<file path="config.mk">
export PLATFORM = ihp-sg13g2
export DESIGN_NAME = dbus_arbiter
export DESIGN_NICKNAME = d
export VERILOG_FILES = /design/src/rtl/dbus_pkg.sv /design/src/rtl/dbus_decode.sv /design/src/rtl/dbus_arbiter.sv
export SDC_FILE = /design/constraint.sdc
export NUM_CORES = 1
export LEC_CHECK = 0
export BUFFER_PORTS_ARGS = -buffer_cell sg13g2_buf_4
export CAP_MARGIN = 20
export CORE_MARGIN = 20
export CORE_UTILIZATION = 43
export CTS_BUF_LIST = sg13g2_buf_16
export CTS_CLUSTER_DIAMETER = 80
export DETAILED_ROUTE_END_ITERATION = 8
export GPL_TIMING_DRIVEN = 0
export PLACE_DENSITY = 0.93
export SLEW_MARGIN = 25
export SYNTH_ARGS = -nofsm -noshare
export SYNTH_HDL_FRONTEND = slang
export SYNTH_SLANG_ARGS = --single-unit
</file>
<file path="constraint.sdc">
create_clock -name clk -period 2.4 [get_ports clk]
set_clock_uncertainty 0.05 [all_clocks]
set_input_delay 0.36 -clock clk [delete_from_list [all_inputs] [get_ports clk]]
set_output_delay 0.36 -clock clk [all_outputs]
set_load 0.005 [all_outputs]
</file>
<file path="src/rtl/dbus_pkg.sv">
// Shared types and default address map for the data-bus arbiter and decoder.
package dbus_pkg;

  typedef enum logic [1:0] {
    IDLE = 2'd0,
    OWN0 = 2'd1,
    OWN1 = 2'd2
  } owner_e;

  typedef enum logic [1:0] {
    T_DMEM = 2'd0,
    T_IO   = 2'd1,
    T_NONE = 2'd2
  } target_e;

  localparam logic [15:0]   DMEM_BASE_DEF = 16'h0000;
  localparam logic [15:0]   DMEM_LIMIT_DEF = 16'h07FF;
  localparam logic [15:0]   IO_BASE_DEF   = 16'h1000;
  localparam logic [15:0]   IO_LIMIT_DEF  = 16'h10FF;
  localparam int unsigned   MAX_BURST_DEF = 4;

endpackage

</file>
<file path="src/rtl/dbus_decode.sv">
// Combinational address-to-target decode; both range limits are inclusive.
module dbus_decode
  import dbus_pkg::*;
#(
  parameter logic [15:0] DMEM_BASE  = DMEM_BASE_DEF,
  parameter logic [15:0] DMEM_LIMIT = DMEM_LIMIT_DEF,
  parameter logic [15:0] IO_BASE    = IO_BASE_DEF,
  parameter logic [15:0] IO_LIMIT   = IO_LIMIT_DEF
) (
  input  logic [15:0] i_addr,
  output target_e     o_target
);

  localparam logic [15:0] LP_DMEM_SPAN = DMEM_LIMIT - DMEM_BASE;
  localparam logic [15:0] LP_IO_SPAN   = IO_LIMIT - IO_BASE;

  // Offset-from-base compare: one unsigned test covers both range ends
  // without a constant-true compare when a base is zero.
  logic [15:0] w_dmem_off;
  logic [15:0] w_io_off;

  assign w_dmem_off = i_addr - DMEM_BASE;
  assign w_io_off   = i_addr - IO_BASE;

  // Pick the target region for the current address.
  always_comb begin
    o_target = T_NONE;
    if (w_dmem_off <= LP_DMEM_SPAN) begin
      o_target = T_DMEM;
    end else if (w_io_off <= LP_IO_SPAN) begin
      o_target = T_IO;
    end
  end

endmodule

</file>
<file path="src/rtl/dbus_arbiter.sv">
// Two-master round-robin data-bus arbiter with burst cap, address decode
// and registered read-return routing.
module dbus_arbiter
  import dbus_pkg::*;
#(
  parameter logic [15:0] DMEM_BASE  = DMEM_BASE_DEF,
  parameter logic [15:0] DMEM_LIMIT = DMEM_LIMIT_DEF,
  parameter logic [15:0] IO_BASE    = IO_BASE_DEF,
  parameter logic [15:0] IO_LIMIT   = IO_LIMIT_DEF,
  parameter int unsigned MAX_BURST  = MAX_BURST_DEF
) (
  input  logic        clk,
  input  logic        rst_n,
  input  logic        m0_req,
  input  logic [15:0] m0_addr,
  input  logic        m0_we,
  input  logic [7:0]  m0_wdata,
  output logic        m0_gnt,
  output logic [7:0]  m0_rdata,
  output logic        m0_rvalid,
  input  logic        m1_req,
  input  logic [15:0] m1_addr,
  input  logic        m1_we,
  input  logic [7:0]  m1_wdata,
  output logic        m1_gnt,
  output logic [7:0]  m1_rdata,
  output logic        m1_rvalid,
  output logic [15:0] bus_addr,
  output logic [7:0]  bus_wdata,
  output logic        dmem_w_en,
  output logic        dmem_r_en,
  output logic        io_w_en,
  output logic        io_r_en,
  input  logic [7:0]  dmem_rdata,
  input  logic [7:0]  io_rdata,
  output logic        bus_err
);

  localparam logic [3:0] LP_MAX = MAX_BURST[3:0];

  owner_e      r_state;
  logic        r_last_m1;
  logic [3:0]  r_count;
  logic        r_rd_pend;
  logic        r_rd_m1;
  target_e     r_rd_tgt;
  logic        r_err;

  logic        w_own1;
  logic        w_gnt;
  logic        w_we;
  target_e     w_target;
  logic [3:0]  w_cnt_inc;
  logic [3:0]  w_cnt_next;
  logic [7:0]  w_rdata;

  // Owner mux: in IDLE m0 is presented but nothing is granted.
  assign w_own1    = (r_state == OWN1);
  assign m0_gnt    = (r_state == OWN0) & m0_req;
  assign m1_gnt    = w_own1 & m1_req;
  assign w_gnt     = m0_gnt | m1_gnt;
  assign w_we      = w_own1 ? m1_we : m0_we;
  assign bus_addr  = w_own1 ? m1_addr : m0_addr;
  assign bus_wdata = w_own1 ? m1_wdata : m0_wdata;

  dbus_decode #(
    .DMEM_BASE  (DMEM_BASE),
    .DMEM_LIMIT (DMEM_LIMIT),
    .IO_BASE    (IO_BASE),
    .IO_LIMIT   (IO_LIMIT)
  ) u_decode (
    .i_addr   (bus_addr),
    .o_target (w_target)
  );

  assign dmem_w_en = w_gnt & (w_target == T_DMEM) &  w_we;
  assign dmem_r_en = w_gnt & (w_target == T_DMEM) & ~w_we;
  assign io_w_en   = w_gnt & (w_target == T_IO)   &  w_we;
  assign io_r_en   = w_gnt & (w_target == T_IO)   & ~w_we;

  // Burst count including this cycle's access, saturating at the cap.
  assign w_cnt_inc  = (r_count == LP_MAX) ? r_count : r_count + 4'd1;
  assign w_cnt_next = w_gnt ? w_cnt_inc : r_count;

  // Ownership FSM with round-robin tie break and burst-cap handover.
  always_ff @(posedge clk or negedge rst_n) begin
    if (!rst_n) begin
      r_state   <= IDLE;
      r_last_m1 <= 1'b1;
      r_count   <= '0;
    end else begin
      case (r_state)
        IDLE: begin
          r_count <= '0;
          if (m0_req && m1_req) begin
            r_state <= r_last_m1 ? OWN0 : OWN1;
          end else if (m0_req) begin
            r_state <= OWN0;
          end else if (m1_req) begin
            r_state <= OWN1;
          end
        end
        OWN0: begin
          if (!m0_req) begin
            r_last_m1 <= 1'b0;
            r_count   <= '0;
            r_state   <= m1_req ? OWN1 : IDLE;
          end else if (m1_req && (w_cnt_next == LP_MAX)) begin
            r_last_m1 <= 1'b0;
            r_count   <= '0;
            r_state   <= OWN1;
          end else begin
            r_count <= w_cnt_next;
          end
        end
        OWN1: begin
          if (!m1_req) begin
            r_last_m1 <= 1'b1;
            r_count   <= '0;
            r_state   <= m0_req ? OWN0 : IDLE;
          end else if (m0_req && (w_cnt_next == LP_MAX)) begin
            r_last_m1 <= 1'b1;
            r_count   <= '0;
            r_state   <= OWN0;
          end else begin
            r_count <= w_cnt_next;
          end
        end
        default: begin
          r_state <= IDLE;
          r_count <= '0;
        end
      endcase
    end
  end

  // Register read origin/target and unmapped-access error for next cycle.
  always_ff @(posedge clk or negedge rst_n) begin
    if (!rst_n) begin
      r_rd_pend <= 1'b0;
      r_rd_m1   <= 1'b0;
      r_rd_tgt  <= T_NONE;
      r_err     <= 1'b0;
    end else begin
      r_rd_pend <= w_gnt & ~w_we;
      r_rd_m1   <= w_own1;
      r_rd_tgt  <= w_target;
      r_err     <= w_gnt & (w_target == T_NONE);
    end
  end

  // Return-data select from the target captured with the read.
  always_comb begin
    w_rdata = '0;
    case (r_rd_tgt)
      T_DMEM:  w_rdata = dmem_rdata;
      T_IO:    w_rdata = io_rdata;
      default: w_rdata = '0;
    endcase
  end

  assign m0_rvalid = r_rd_pend & ~r_rd_m1;
  assign m1_rvalid = r_rd_pend &  r_rd_m1;
  assign m0_rdata  = m0_rvalid ? w_rdata : '0;
  assign m1_rdata  = m1_rvalid ? w_rdata : '0;
  assign bus_err   = r_err;

endmodule

</file>
* After elaboration in Yosys (flattened, before gate mapping)
Index checks and enable logic that the tools add are counted.
** Operators by class
- Add/sub/neg operators :: 2
- Magnitude comparators :: 2
- Equal/unequal tests :: 10
- Multiplexer cells :: 31
- Bitwise logic cells :: 15
- Reductions and logical operators :: 9
** Operators with widths (number)
- $mux 4 :: 6
- $mux 8 :: 3
- $mux 2 :: 11
- $le 16x11->1 const B :: 1
- $le 16x8->1 const B :: 1
- $mux 16 :: 1
- $pmux 8 s2 :: 1
- $sub 16x13->16 const B :: 1
- $and 1x1->1 :: 12
- $eq 4x3->1 const B :: 2
- $pmux 4 s2 :: 1
- $eq 2x1->1 const B :: 3
- $logic_not 2->1 :: 3
- $mux 1 :: 6
- $ne 3x2->1 const B :: 2
- $pmux 2 s3 :: 1
- $reduce_and 3->1 :: 2
- $add 4x1->4 const B :: 1
- $eq 2x2->1 const B :: 2
- $ne 4x4->1 const B :: 1
- $logic_and 1x1->1 :: 3
- $not 1->1 :: 2
- $pmux 1 s2 :: 1
- $reduce_bool 2->1 :: 1
- $or 1x1->1 :: 1
** Storage, ports and cells
- Flip-flop bits (word level) :: 12
- Output and inout port bits :: 49

* Depth between registers and ports, before layout
Gate-level depths: netlist of run 1.
- Depth after elaboration :: 9
- Gate-level depth with buffers :: 6
- Mapped depth without buffers :: 5

* Hierarchy
From an unflattened synthesis of run 1, not the netlist that was laid out.
** Second synthesis, totals
- Cells, all modules :: 129
- Area, all modules :: 2003.0 um2
** Modules (own cells, without submodules)
- dbus_arbiter :: times used 1, cells an instance 124, area each 1945.0 um2
- dbus_decode :: times used 1, cells an instance 5, area each 58.1 um2

* Least setup slack after synthesis of run 1
No wires, ideal clock.
- Kind :: input-to-output
- From :: input m0_addr[15]
- To :: output io_w_en
- Arrival time :: 1.028 ns
- Data required time :: 1.990 ns
- Slack :: 0.962 ns
- Cell stages on the path :: 4
- Buffers on the path :: 0
- Path through :: or4_1 or4_1 o21ai_1 nor2b_1
** Between the ends
- Longest elaborated chain between the ends :: 8
- Elaborated cells between the ends (all ways) :: 9
- Classes of those cells :: add/sub (1); order compare (2); eq/ne (1); mux (3); bitwise (2)
** RTL lines
- start: declaration :: RTL line dbus_arbiter.sv:15 : input logic [15:0] m0_addr,
- $mux 16 * :: RTL line dbus_arbiter.sv:63 : assign bus_addr = w_own1 ? m1_addr : m0_addr;
- $sub 16x13->16 :: RTL line dbus_decode.sv:23 : assign w_io_off = i_addr - IO_BASE;
- $le 16x8->1 :: RTL line dbus_decode.sv:30 : end else if (w_io_off <= LP_IO_SPAN) begin
- $mux 2 :: RTL line dbus_decode.sv:30
- $mux 2 * :: RTL line dbus_decode.sv:28 : if (w_dmem_off <= LP_DMEM_SPAN) begin
- net u_decode.o_target[0] :: RTL line dbus_decode.sv:11 : output target_e o_target
- $eq 2x1->1 * :: RTL line dbus_arbiter.sv:78 : assign io_w_en = w_gnt & (w_target == T_IO) & w_we;
- $and 1x1->1 * (2 in a row) :: RTL line dbus_arbiter.sv:78
- end: declaration :: RTL line dbus_arbiter.sv:32 : output logic io_w_en,
The timed path passes the listed nets; every way through them passes the cells marked *.

* Worst setup path in the final report of run 1
- From :: register r_state[0]
- To :: output dmem_r_en
** Between the ends
- Longest elaborated chain between the ends :: 9
- Elaborated cells between the ends (all ways) :: 16
- Classes of those cells :: add/sub (1); order compare (2); eq/ne (2); mux (4); bitwise (6); reduce/logical (1)
** RTL lines
- start: declaration :: RTL line dbus_arbiter.sv:41 : owner_e r_state;
- start signal: assignment :: RTL line dbus_arbiter.sv:96 : r_state <= r_last_m1 ? OWN0 : OWN1;
- start signal: assignment :: RTL line dbus_arbiter.sv:107 : r_state <= m1_req ? OWN1 : IDLE;
- start signal: assignment :: RTL line dbus_arbiter.sv:120 : r_state <= m0_req ? OWN0 : IDLE;
- $eq 2x2->1 * :: RTL line dbus_arbiter.sv:58 : assign w_own1 = (r_state == OWN1);
- net w_own1 :: RTL line dbus_arbiter.sv:49 : logic w_own1;
- $mux 16 :: RTL line dbus_arbiter.sv:63
- $sub 16x13->16 :: RTL line dbus_decode.sv:23
- $le 16x8->1 :: RTL line dbus_decode.sv:30
- $mux 2 :: RTL line dbus_decode.sv:30
- $mux 2 :: RTL line dbus_decode.sv:28
- $logic_not 2->1 :: RTL line dbus_arbiter.sv:77 : assign dmem_r_en = w_gnt & (w_target == T_DMEM) & ~w_we;
- $and 1x1->1 :: RTL line dbus_arbiter.sv:77
- $and 1x1->1 * :: RTL line dbus_arbiter.sv:77
- end: declaration :: RTL line dbus_arbiter.sv:31 : output logic dmem_r_en,
Marks and branches as above.

==> out/qor_table.md, run 1 <==
| Quantity | Value | Unit |
| --- | --- | --- |
| Result of the run | finished clean | - |
| Pins over their fanout limit | 0 | - |
| Detailed-route vias per instance | 5.71 | - |
| Overall die area | 11,700 | um^2 |
| Vias in the first global route | 1,517 | - |
| Standard-cell rows | 17 | - |
| Pin count of the biggest net entering global routing | 9 | - |
| Number of standard cells after synthesis | 134 | - |
| Detailed-route via count | 1,485 | - |
| CORE AREA | 4380 | um^2 |
| Critical register-to-register path endpoint | r_rd_pend$_DFF_PN0_ | - |
| DP Wirelength | 7.73 | mm |
| TritonCTS clock tree | done | - |
| CTS H-Tree Depth | 1 | - |
| Total of fill cells in the finished design | 132 | - |
| Reg2reg start | r_state[0]$_DFFE_PN0P_ | - |
| Clock latency at the later pin of the worst-skew pair | 0.12 | ns |
| Die extent in x | 108 | um |
| Max Root-Sink Buffers | 2 | - |
| Reg-to-reg slack, setup | 1.01 | ns |
| Antenna violations before repair | 0 | - |
| Cell area after synthesis | 2010 | um^2 |
| CTS Buf Count | 3 | - |
| Detailed-route DRC error count | 0 | - |
| Aggregate global-route resource usage | 10.2 | % |
| Total Routed Length | 8.77 | mm |
| Number of well-tap cells placed | 0 | - |
| Number of setup violations in the final report | 0 | - |
| Hold Worst Slack | 0.261 | ns |
| Synthesized Nets | 204 | - |
| Power Density | 236 | nW/um^2 |
| Post-route clock period utilization | 79.6 | % |
| Cells resized by post-CTS repair | 0 | - |
| Total number of nets in the final design | 332 | - |
| Average size of a mapped cell | 15.0 | um^2 |
| Hold depth | 1 | - |
| Min-delay worst type | flop to flop | - |
| Count of buffers added by post-CTS timing repair for setup | 0 | - |
| Arr. time, crit path | 1.50 | ns |
| Clock tree root driver cell | sg13g2_buf_16 | - |
| Multi-input gate area in the final layout | 1340 | um^2 |
| Placement-stage worst setup slack | 0.694 | ns |
| Crit Path Category | flop to primary output | - |
| #FFs+latches synth | 12 | - |
| Initial detailed-routing violation count | 124 | - |
| Worst reg2reg path depth | 6 | - |
| Number of placed cells counting well taps | 257 | - |
| Initial DRT Pass Iterations | 4 | - |
| Clock Sinks | 12 | - |
| Die Y-Extent | 108 | um |
| Post-detailed-route wirelength per cell | 33.7 | um |
| Gpl congestion | 0.635 | - |
| Slew Limit Headroom | 86.6 | % |
| Initial core utilization | 45.9 | % |
| Endpoint type of the worst setup path | primary output | - |
| Maximum Capacitance Violations | 0 | - |
| Number of pins with negative max-slew slack in the final report | 0 | - |
| Reg area | 588 | um^2 |
| Antenna cells | 0 | - |
| Endpoint with the worst hold slack | r_count[0]$_DFF_PN0_ | - |
| Share of cells above drive strength 1 | 48.1 | % |
| Upper clock frequency limit | 0.524 | GHz |
| Maximum fanout count along the critical path | 8 | - |
| Leak | 82.1 | nW |
| Count of different cell masters after synthesis | 25 | - |
| Final critical delay including setup and external delays | 1.91 | ns |
| Clock-pin slew of the registers on the worst-case setup and hold paths | 0.02 | ns |
| Sequential element share of the synthesized area | 29.2 | % |
| Top-level I/O count | 119 | - |
| Final setup slack of the worst path | 0.491 | ns |
| Worst Min Path Start | r_count[0]$_DFF_PN0_ | - |
| Aggregate negative setup slack | 0 | ns |
| First-pass GRT wire length | 12.8 | mm |
| Hold_buf cts | 0 | - |
| Area grow syn2layout | 93.8 | % |
| Buffers on Ports | 118 | - |
| Slew @ Worst Pin | 0.337 | ns |
| Number of endpoints with negative hold slack in the final report | 0 | - |
| VDD IR max | 3.49 | mV |
| Final instance count without filler cells | 260 | - |
| Yosys warning count | 1 | - |
| Worst setup SP type | flop | - |
| DRT antenna net count | 0 | - |
| Overflow left after global routing | 0 | - |
| Worst endpoint required time | 1.99 | ns |
| Unrepaired setup endpoints after global routing | false | - |
## registers in the layout, indices dropped and copies added (netlist names)
signal,count
r_state,2
r_rd_tgt,2
bus_err,1
r_last_m1,1
r_rd_m1,1
r_rd_pend,1
r_count,4
## cell usage after synthesis
cell / n / area [um^2]
sg13g2_buf_1: 4 / 29.0
sg13g2_buf_4: 1 / 14.5
sg13g2_nand4_1: 1 / 10.9
sg13g2_nand3_1: 2 / 18.1
sg13g2_nand2_1: 4 / 29.0
sg13g2_a21o_1: 3 / 38.1
sg13g2_a22oi_1: 3 / 32.5
sg13g2_and2_1: 14 / 127
sg13g2_nor2_1: 12 / 87.1
sg13g2_a221oi_1: 3 / 43.5
sg13g2_mux2_1: 32 / 581
sg13g2_inv_1: 5 / 27.2
sg13g2_nor4_1: 1 / 10.9
sg13g2_or4_1: 2 / 29.0
sg13g2_or2_2: 1 / 10.9
sg13g2_xnor2_1: 2 / 29.0
sg13g2_nand2b_1: 3 / 27.2
sg13g2_nor3_1: 5 / 45.4
sg13g2_inv_2: 1 / 7.26
sg13g2_nor2b_1: 16 / 145
sg13g2_xor2_1: 1 / 14.5
sg13g2_a21oi_1: 1 / 9.07
sg13g2_o21ai_1: 4 / 36.3
sg13g2_dfrbpq_1: 12 / 588
sg13g2_mux2_2: 1 / 20.0
## logic make-up (layout without fill, tap and decap cells)
family                    Yosys count  after routing  share of synthesized area, %
AOI/OAI and AO/OA                  14             14                          7.94
xor gates and xnor gates            3              3                          2.17
buffers and inverters              11            137                          3.88
DFF                                12             12                          29.2
muxes                              33             33                          29.9
and+or+nand+nor                    61             61                          26.9
## critical path, stage by stage, from the launching register on
cell             delay [ns]
sg13g2_dfrbpq_1        0.22
sg13g2_nand2b_1        0.10
sg13g2_buf_4           0.11
sg13g2_buf_1           0.20
sg13g2_inv_2           0.12
sg13g2_a22oi_1         0.31
sg13g2_nor2_1          0.13
sg13g2_and2_1          0.11
sg13g2_buf_4           0.08
## layout make-up
cell class	instances	share of cell area, %
sequential	12	15.1
buffer	5	1.12
timing repair buffer	123	44.9
inverter	6	0.885
clock buffer	3	3.49
multi-input combinational	111	34.5
## metrics by stage
stage / utilization, % / total power, W / instance area [um^2]
after floorplan: - / 0.000484 / 2010
final: 88.9 / 0.000918 / 3900
after global placement: 85.0 / 0.000661 / 3720
after CTS: 88.9 / 0.000921 / 3900
after detailed placement: 85.8 / 0.000679 / 3760
after global routing: 88.9 / 0.000951 / 3900
## how the worst max path moves through the flow
stage                                       from      endpoint  cells after the start
after global placement               m0_addr[15]       io_w_en                      6
after global routing      r_state[0]$_DFFE_PN0P_       io_r_en                      8
after floorplan                      m0_addr[15]       io_w_en                      4
after CTS                 r_state[0]$_DFFE_PN0P_     dmem_r_en                      8
after detailed placement  r_state[0]$_DFFE_PN0P_  bus_wdata[3]                      7
final                     r_state[0]$_DFFE_PN0P_     dmem_r_en                      8
## layout by cell type, fill, tap and decap left out
cell type	netlist	layout
sg13g2_or2_2	1	1
sg13g2_nand2_1	4	4
sg13g2_nor4_1	1	1
sg13g2_or4_1	2	2
sg13g2_o21ai_1	4	4
sg13g2_inv_1	5	5
sg13g2_and2_1	14	14
sg13g2_nand3_1	2	2
sg13g2_a21o_1	3	3
sg13g2_inv_2	1	1
sg13g2_nor3_1	5	5
sg13g2_dfrbpq_1	12	12
sg13g2_xor2_1	1	1
sg13g2_buf_1	4	9
sg13g2_a22oi_1	3	3
sg13g2_mux2_2	1	1
sg13g2_nand2b_1	3	3
sg13g2_nor2_1	12	12
sg13g2_buf_4	1	119
sg13g2_a21oi_1	1	1
sg13g2_mux2_1	32	32
sg13g2_xnor2_1	2	2
sg13g2_buf_16	0	3
sg13g2_nand4_1	1	1
sg13g2_nor2b_1	16	16
sg13g2_a221oi_1	3	3
## routing by layer
metal | global-route usage, % | wire length (um) | vias up
Metal5 | 0 | 0 | -
Metal4 | 0.0809 | 259 | 0
Metal3 | 14.1 | 3440 | 47
Metal2 | 28.5 | 5070 | 711
Metal1 | - | - | 727
## report_power, final
part / internal (W) / total [W] / switching, W
Sequential: 0.000313 / 0.000332 / 0.0000187
Clock: 0.000182 / 0.000237 / 0.0000552
Combinational: 0.000221 / 0.000350 / 0.000129
Total: 0.000715 / 0.000918 / 0.000203
Power figures use the tool's default switching activity.
==> run 2: changes to the inputs <==
--- a/config.mk
+++ b/config.mk
@@ -8,12 +8,12 @@
 export BUFFER_PORTS_ARGS = -buffer_cell sg13g2_buf_4
 export CAP_MARGIN = 20
 export CORE_MARGIN = 20
-export CORE_UTILIZATION = 43
+export CORE_UTILIZATION = 40
 export CTS_BUF_LIST = sg13g2_buf_16
 export CTS_CLUSTER_DIAMETER = 80
 export DETAILED_ROUTE_END_ITERATION = 8
 export GPL_TIMING_DRIVEN = 0
-export PLACE_DENSITY = 0.93
+export PLACE_DENSITY = 0.88
 export SLEW_MARGIN = 25
 export SYNTH_ARGS = -nofsm -noshare
 export SYNTH_HDL_FRONTEND = slang
==> constraint.sdc (replaced) <==
create_clock -name clk -period 1.89 [get_ports clk]
set_clock_uncertainty 0.05 [all_clocks]
set_input_delay 0.2835 -clock clk [delete_from_list [all_inputs] [get_ports clk]]
set_output_delay 0.2835 -clock clk [all_outputs]
set_load 0.005 [all_outputs]
==> run 2 against run 1 <==
  * Die area is 4.7% higher
  * Sequential cell count did not move
  * Worst setup slack worse by 0.42 ns
  * Largest power group unchanged
  * Non-clock buffer count rose by 2
  * Sequential power rose by 27%
  * Sequential share of layout area down 0.063 points
  * Design area increased by 0.42%
  * Critical endpoint is now bus_addr[15]
==> out/qor_table.md, run 2 (synthesis results as in run 1) <==
| Quantity | Value | Unit |
| --- | --- | --- |
| Result of the run | finished clean | - |
| DRT antenna net count | 0 | - |
| Total chip power | 0.00117 | W |
| Initial core utilization | 41.9 | % |
| Aggregate global-route resource usage | 9.19 | % |
| VDD IR max | 2.07 | mV |
| Clock-pin slew of the registers on the worst-case setup and hold paths | 0.02 | ns |
| Detailed-route via count | 1,399 | - |
| Number of pins with negative max-slew slack in the final report | 0 | - |
| Clock tree root driver cell | sg13g2_buf_16 | - |
| Worst reg2reg path depth | 7 | - |
| Share of cells above drive strength 1 | 48.1 | % |
| Most common cell after layout, fill and taps aside | sg13g2_buf_4 | - |
| Number of placed cells counting well taps | 257 | - |
| TritonCTS clock tree | done | - |
| Reg-to-reg slack, setup | 0.55 | ns |
| Standard-cell rows | 18 | - |
| Buffers on Ports | 118 | - |
| Final critical delay including setup and external delays | 1.82 | ns |
| Number of setup violations in the final report | 0 | - |
| Final setup slack of the worst path | 0.0706 | ns |
| Hold_buf cts | 0 | - |
| Antenna violations before repair | 0 | - |
| Pins over their fanout limit | 0 | - |
| Worst endpoint required time | 1.56 | ns |
| Upper clock frequency limit | 0.550 | GHz |
| Leak | 95.5 | nW |
| Pin count of the biggest net entering global routing | 9 | - |
| CTS H-Tree Depth | 1 | - |
| Worst Min Path Start | r_last_m1$_DFFE_PN1P_ | - |
| First-pass GRT wire length | 11.8 | mm |
| Crit Path Category | flop to primary output | - |
| Overall die area | 12,300 | um^2 |
| Post-route clock period utilization | 96.3 | % |
| Top register by number of flip-flops | r_count | - |
| Area grow syn2layout | 94.6 | % |
| Number of well-tap cells placed | 0 | - |
| Detailed-routed wire length on Metal3 | 3.30 | mm |
| Min-delay worst type | flop to flop | - |
| CTS Buf Count | 3 | - |
| Post-detailed-route wirelength per cell | 31.1 | um |
| Die extent in x | 111 | um |
| Max Root-Sink Buffers | 2 | - |
| Detailed-route DRC error count | 0 | - |
| Arr. time, crit path | 1.49 | ns |
| Antenna cells | 0 | - |
| Top-level I/O count | 119 | - |
| Gpl congestion | 0.604 | - |
| Clock Sinks | 12 | - |
| Initial DRT Pass Iterations | 4 | - |
| Leading cell types in the layout, fill and taps excluded | sg13g2_buf_4 (119), sg13g2_mux2_1 (32), sg13g2_nor2b_1 (16) | - |
| Endpoint with the worst hold slack | r_last_m1$_DFFE_PN1P_ | - |
| Hold depth | 2 | - |
| Maximum fanout count along the critical path | 8 | - |
| Total number of nets in the final design | 334 | - |
| Initial detailed-routing violation count | 74 | - |
| Reg2reg start | r_state[0]$_DFFE_PN0P_ | - |
| Biggest registers after layout | r_count (4), r_rd_tgt (2), r_state (2) | - |
| Number of endpoints with negative hold slack in the final report | 0 | - |
| Routed length on Metal2 | 4.52 | mm |
| Total of fill cells in the finished design | 219 | - |
| Fraction of the core area covered by cells at the end of the flow | 81.5 | % |
| Highest routing layer actually used | Metal4 | - |
| Slew @ Worst Pin | 0.274 | ns |
| DP Wirelength | 7.18 | mm |
| Placement-stage worst setup slack | 0.228 | ns |
| CORE AREA | 4800 | um^2 |
| Overflow left after global routing | 0 | - |
| Slew Limit Headroom | 89.1 | % |
| Power Density | 299 | nW/um^2 |
| Total Routed Length | 8.14 | mm |
| Clock latency at the later pin of the worst-skew pair | 0.12 | ns |
| Maximum Capacitance Violations | 0 | - |
| Vias in the first global route | 1,418 | - |
| Worst setup SP type | flop | - |
| Critical register-to-register path endpoint | r_count[0]$_DFF_PN0_ | - |
| Detailed-route vias per instance | 5.34 | - |
| Number of flip-flops under the largest register name | 4 | - |
| Final instance count without filler cells | 262 | - |
| Metal4 routed wirelength | 320 | um |
| Endpoint type of the worst setup path | primary output | - |
| Die Y-Extent | 111 | um |
==> run 2: cell count changes in the layout (fill, tap and decap cells not counted) <==
cell          change
sg13g2_buf_1      +1
sg13g2_buf_2      +1
==> run 2: power by group <==
group / total (W) / switching [W] / internal, W
combinational: 0.000444 / 0.000161 / 0.000284
clock: 0.000303 / 0.0000723 / 0.000231
sequential: 0.000422 / 0.0000242 / 0.000397
==> run 2: what timing repair did <==
item	in CTS	in global routing
endpoints found under the setup margin	0	7
setup buffers	0	2
resized for setup	0	1
==> run 2: layout make-up <==
cell class              instances  area [um^2]  area share [%]
inverters                       6         34.5           0.881
plain buffers                   5         43.5            1.11
repair buffers                125         1770            45.1
flip-flops and latches         12          588            15.0
multi-input cells             111         1340            34.4
clock buffers                   3          136            3.48
==> run 2: worst max-delay path by stage <==
stage | endpoint | from | slack [ns]
after floorplan | io_w_en | m0_addr[15] | 0.60
after global placement | io_w_en | m0_addr[15] | 0.36
after detailed placement | bus_addr[15] | r_state[0]$_DFFE_PN0P_ | 0.23
after CTS | bus_addr[15] | r_state[0]$_DFFE_PN0P_ | 0.08
after global routing | bus_addr[15] | r_state[0]$_DFFE_PN0P_ | -0.007
final | bus_addr[15] | r_state[0]$_DFFE_PN0P_ | 0.07
==> run 2: critical path: stages, from the launching register on <==
cell             delay [ns]
sg13g2_dfrbpq_1        0.23
sg13g2_nand2b_1        0.10
sg13g2_buf_4           0.10
sg13g2_buf_1           0.19
sg13g2_buf_1           0.18
sg13g2_buf_1           0.24
sg13g2_mux2_2          0.23
sg13g2_buf_4           0.08
==> run 2: routing by layer <==
metal / global-route usage [%] / vias up
Metal3: 12.4 / 42
Metal2: 26.3 / 616
Metal1: - / 741
Metal4: 0 / 0
Metal5: 0 / -
==> run 2: stage by stage <==
stage | setup TNS (ns) | cell area, um^2 | hold WS [ns]
after CTS | 0 | 3900 | 0.266
after floorplan | 0 | 2010 | 0.231
final | 0 | 3910 | 0.264
after global placement | 0 | 3720 | 0.249
after global routing | -0.0181 | 3910 | 0.275
after detailed placement | 0 | 3760 | 0.263
==> run 3: changes to the inputs <==
--- a/config.mk
+++ b/config.mk
@@ -6,9 +6,11 @@
 export NUM_CORES = 1
 export LEC_CHECK = 0
 export BUFFER_PORTS_ARGS = -buffer_cell sg13g2_buf_4
-export CAP_MARGIN = 20
+export CELL_PAD_IN_SITES_DETAIL_PLACEMENT = 1
+export CELL_PAD_IN_SITES_GLOBAL_PLACEMENT = 2
+export CORE_ASPECT_RATIO = 2
 export CORE_MARGIN = 20
-export CORE_UTILIZATION = 40
+export CORE_UTILIZATION = 21
 export CTS_BUF_LIST = sg13g2_buf_16
 export CTS_CLUSTER_DIAMETER = 80
 export DETAILED_ROUTE_END_ITERATION = 8
==> run 3 against run 2 <==
  * Count of clock-buffer cells in the layout did not move
  * Clock power shrank 2%
  * Combinational power grew 0.9%
  * Die area is 58% higher
  * Sequential share of layout area about the same
  * Sequential power about the same
  * First-iteration DRC count is 6.8% lower
  * Highest routed layer unchanged
==> out/qor_table.md, run 3 (synthesis results as in run 1) <==
| Quantity | Value | Unit |
| --- | --- | --- |
| Result of the run | finished clean | - |
| Largest stage delay, worst path | 0.23 | ns |
| Clock-pin slew of the registers on the worst-case setup and hold paths | 0.02 | ns |
| Multi-input gate area in the final layout | 1340 | um^2 |
| Combinational group share of total power | 38.3 | % |
| Critical register-to-register path endpoint | r_count[2]$_DFF_PN0_ | - |
| First-pass GRT wire length | 12.4 | mm |
| Number of pins with negative max-slew slack in the final report | 0 | - |
| TritonCTS clock tree | done | - |
| Post-detailed-route wirelength per cell | 33.2 | um |
| Initial DRT Pass Iterations | 4 | - |
| Gpl congestion | 0.642 | - |
| Buffers on Ports | 118 | - |
| VDD IR max | 1.80 | mV |
| Placement-stage worst setup slack | 0.135 | ns |
| Final setup slack of the worst path | 0.107 | ns |
| Slowest CP cell | sg13g2_dfrbpq_1 | - |
| Number of flip-flops under the largest register name | 4 | - |
| Clock power frac | 25.5 | % |
| Initial detailed-routing violation count | 69 | - |
| Biggest registers after layout | r_count (4), r_rd_tgt (2), r_state (2) | - |
| Cell-internal power | 0.000912 | W |
| Worst reg2reg path depth | 7 | - |
| CTS H-Tree Depth | 1 | - |
| Detailed-route via count | 1,343 | - |
| Slew @ Worst Pin | 0.328 | ns |
| Maximum fanout count along the critical path | 8 | - |
| Total number of nets in the final design | 335 | - |
| Worst setup SP type | flop | - |
| Maximum Capacitance Violations | 0 | - |
| Pin count of the biggest net entering global routing | 9 | - |
| Ordered list of cells on the worst path | nand2b_1 > buf_4 > buf_1 > buf_1 > buf_2 > mux2_1 > buf_4 | - |
| Net switching component of the power | 0.000257 | W |
| Share of cells above drive strength 1 | 47.9 | % |
| Power Density | 298 | nW/um^2 |
| Final critical delay including setup and external delays | 1.78 | ns |
| Crit Path Category | flop to primary output | - |
| Reg area | 588 | um^2 |
| Antenna cells | 0 | - |
| Hold depth | 2 | - |
| Post-route clock period utilization | 94.3 | % |
| Number of placed cells counting well taps | 257 | - |
| Reg-to-reg slack, setup | 0.52 | ns |
| Pins over their fanout limit | 0 | - |
| Total of fill cells in the finished design | 667 | - |
| Fraction of power spent switching nets | 22.0 | % |
| Detailed-route vias per instance | 5.11 | - |
| Worst Min Path Start | r_last_m1$_DFFE_PN1P_ | - |
| CORE AREA | 9080 | um^2 |
| Antenna violations before repair | 0 | - |
| CTS Buf Count | 3 | - |
| Leading cell types in the layout, fill and taps excluded | sg13g2_buf_4 (119), sg13g2_mux2_1 (32), sg13g2_nor2b_1 (16) | - |
| Arr. time, crit path | 1.45 | ns |
| Vias in the first global route | 1,455 | - |
| Min-delay worst type | flop to flop | - |
| Relative contribution of sequential cells to total power | 36.2 | % |
| Worst endpoint required time | 1.56 | ns |
| Number of setup violations in the final report | 0 | - |
| Detailed-route DRC error count | 0 | - |
| Top register by number of flip-flops | r_count | - |
| Total Routed Length | 8.74 | mm |
| Max Root-Sink Buffers | 2 | - |
| Clock tree root driver cell | sg13g2_buf_16 | - |
| Clock latency at the later pin of the worst-skew pair | 0.12 | ns |
| Area grow syn2layout | 94.9 | % |
| DRT antenna net count | 0 | - |
| Unrepaired setup endpoints after global routing | false | - |
| Aggregate negative setup slack | 0 | ns |
| Fraction of the core area covered by cells at the end of the flow | 43.2 | % |
| Top-level I/O count | 119 | - |
| Worst path top cell family by delay | buffers and inverters | - |
| Number of endpoints with negative hold slack in the final report | 0 | - |
| Most common cell after layout, fill and taps aside | sg13g2_buf_4 | - |
| Initial core utilization | 22.1 | % |
| DP Wirelength | 7.96 | mm |
| Leak | 333 | nW |
| Clock Sinks | 12 | - |
| Die Y-Extent | 178 | um |
| Overflow left after global routing | 0 | - |
| Number of well-tap cells placed | 0 | - |
| Endpoint type of the worst setup path | primary output | - |
| Endpoint with the worst hold slack | r_last_m1$_DFFE_PN1P_ | - |
| Final instance count without filler cells | 263 | - |
| Die extent in x | 109 | um |
| Slew Limit Headroom | 86.9 | % |
| Standard-cell rows | 35 | - |
| Upper clock frequency limit | 0.561 | GHz |
| Reg2reg start | r_state[0]$_DFFE_PN0P_ | - |
| Aggregate global-route resource usage | 6.31 | % |
| Overall die area | 19,500 | um^2 |
| Worst path bufs/invs | 5 | - |
run 3: power groups by stage:
stage / combinational, W / clock [W] / sequential (W)
after CTS: 0.000453 / 0.000302 / 0.000423
after detailed placement: 0.000445 / 0 / 0.000424
after floorplan: 0.000197 / 0 / 0.000417
after global placement: 0.000431 / 0 / 0.000423
final: 0.000448 / 0.000298 / 0.000423
after global routing: 0.000483 / 0.000309 / 0.000428
run 3: layout make-up:
| class | count | share of cell area, % |
|---|---|---|
| sequential | 12 | 15.0 |
| inverter | 6 | 0.880 |
| timing repair buffer | 126 | 45.2 |
| buffer | 5 | 1.11 |
| multi-input combinational | 111 | 34.3 |
| clock buffer | 3 | 3.47 |
run 3: per-stage QoR:
stage               hold slack (ns)  total power [W]  instance area, um^2
floorplan                     0.231         0.000614                 2010
global placement              0.251         0.000854                 3720
detailed placement            0.253         0.000870                 3760
CTS                           0.259          0.00118                 3910
global route                  0.300          0.00122                 3920
finish                        0.261          0.00117                 3920
run 3: timing repair:
| item | 4_1_cts | 5_1_grt |
|---|---|---|
| gates resized for setup | 1 | 0 |
| hold buffers | 0 | 0 |
| setup buffers | 2 | 1 |
| pin swaps | 1 | 1 |
| gates cloned | 0 | 0 |
| setup endpoints to repair | 4 | 1 |
run 3: metal layers:
metal / track usage (%) / wire [um] / vias to the layer above / share of wire [%]
Metal1: - / - / 739 / -
Metal2: 16.2 / 4390 / 580 / 50
Metal3: 9.90 / 4200 / 24 / 48
Metal4: 0 / 150 / 0 / 1.7
Metal5: 0 / 0 / - / 0
run 3: worst max path at each step:
stage,start,to,slack (ns),cells past startpoint
after floorplan,m0_addr[15],io_w_en,0.60,4
after global placement,m0_addr[15],io_w_en,0.33,6
after detailed placement,r_state[0]$_DFFE_PN0P_,io_r_en,0.14,8
after CTS,r_state[0]$_DFFE_PN0P_,bus_wdata[3],0.09,7
after global routing,r_state[0]$_DFFE_PN0P_,dmem_w_en,0.01,8
final,r_state[0]$_DFFE_PN0P_,bus_wdata[3],0.11,7
run 3: tightest hold or removal path: cells and delay by family, from the launching register on:
family             cells  cell delay [ns]
DFF                    1             0.17
AOI/OAI and AO/OA      2             0.10
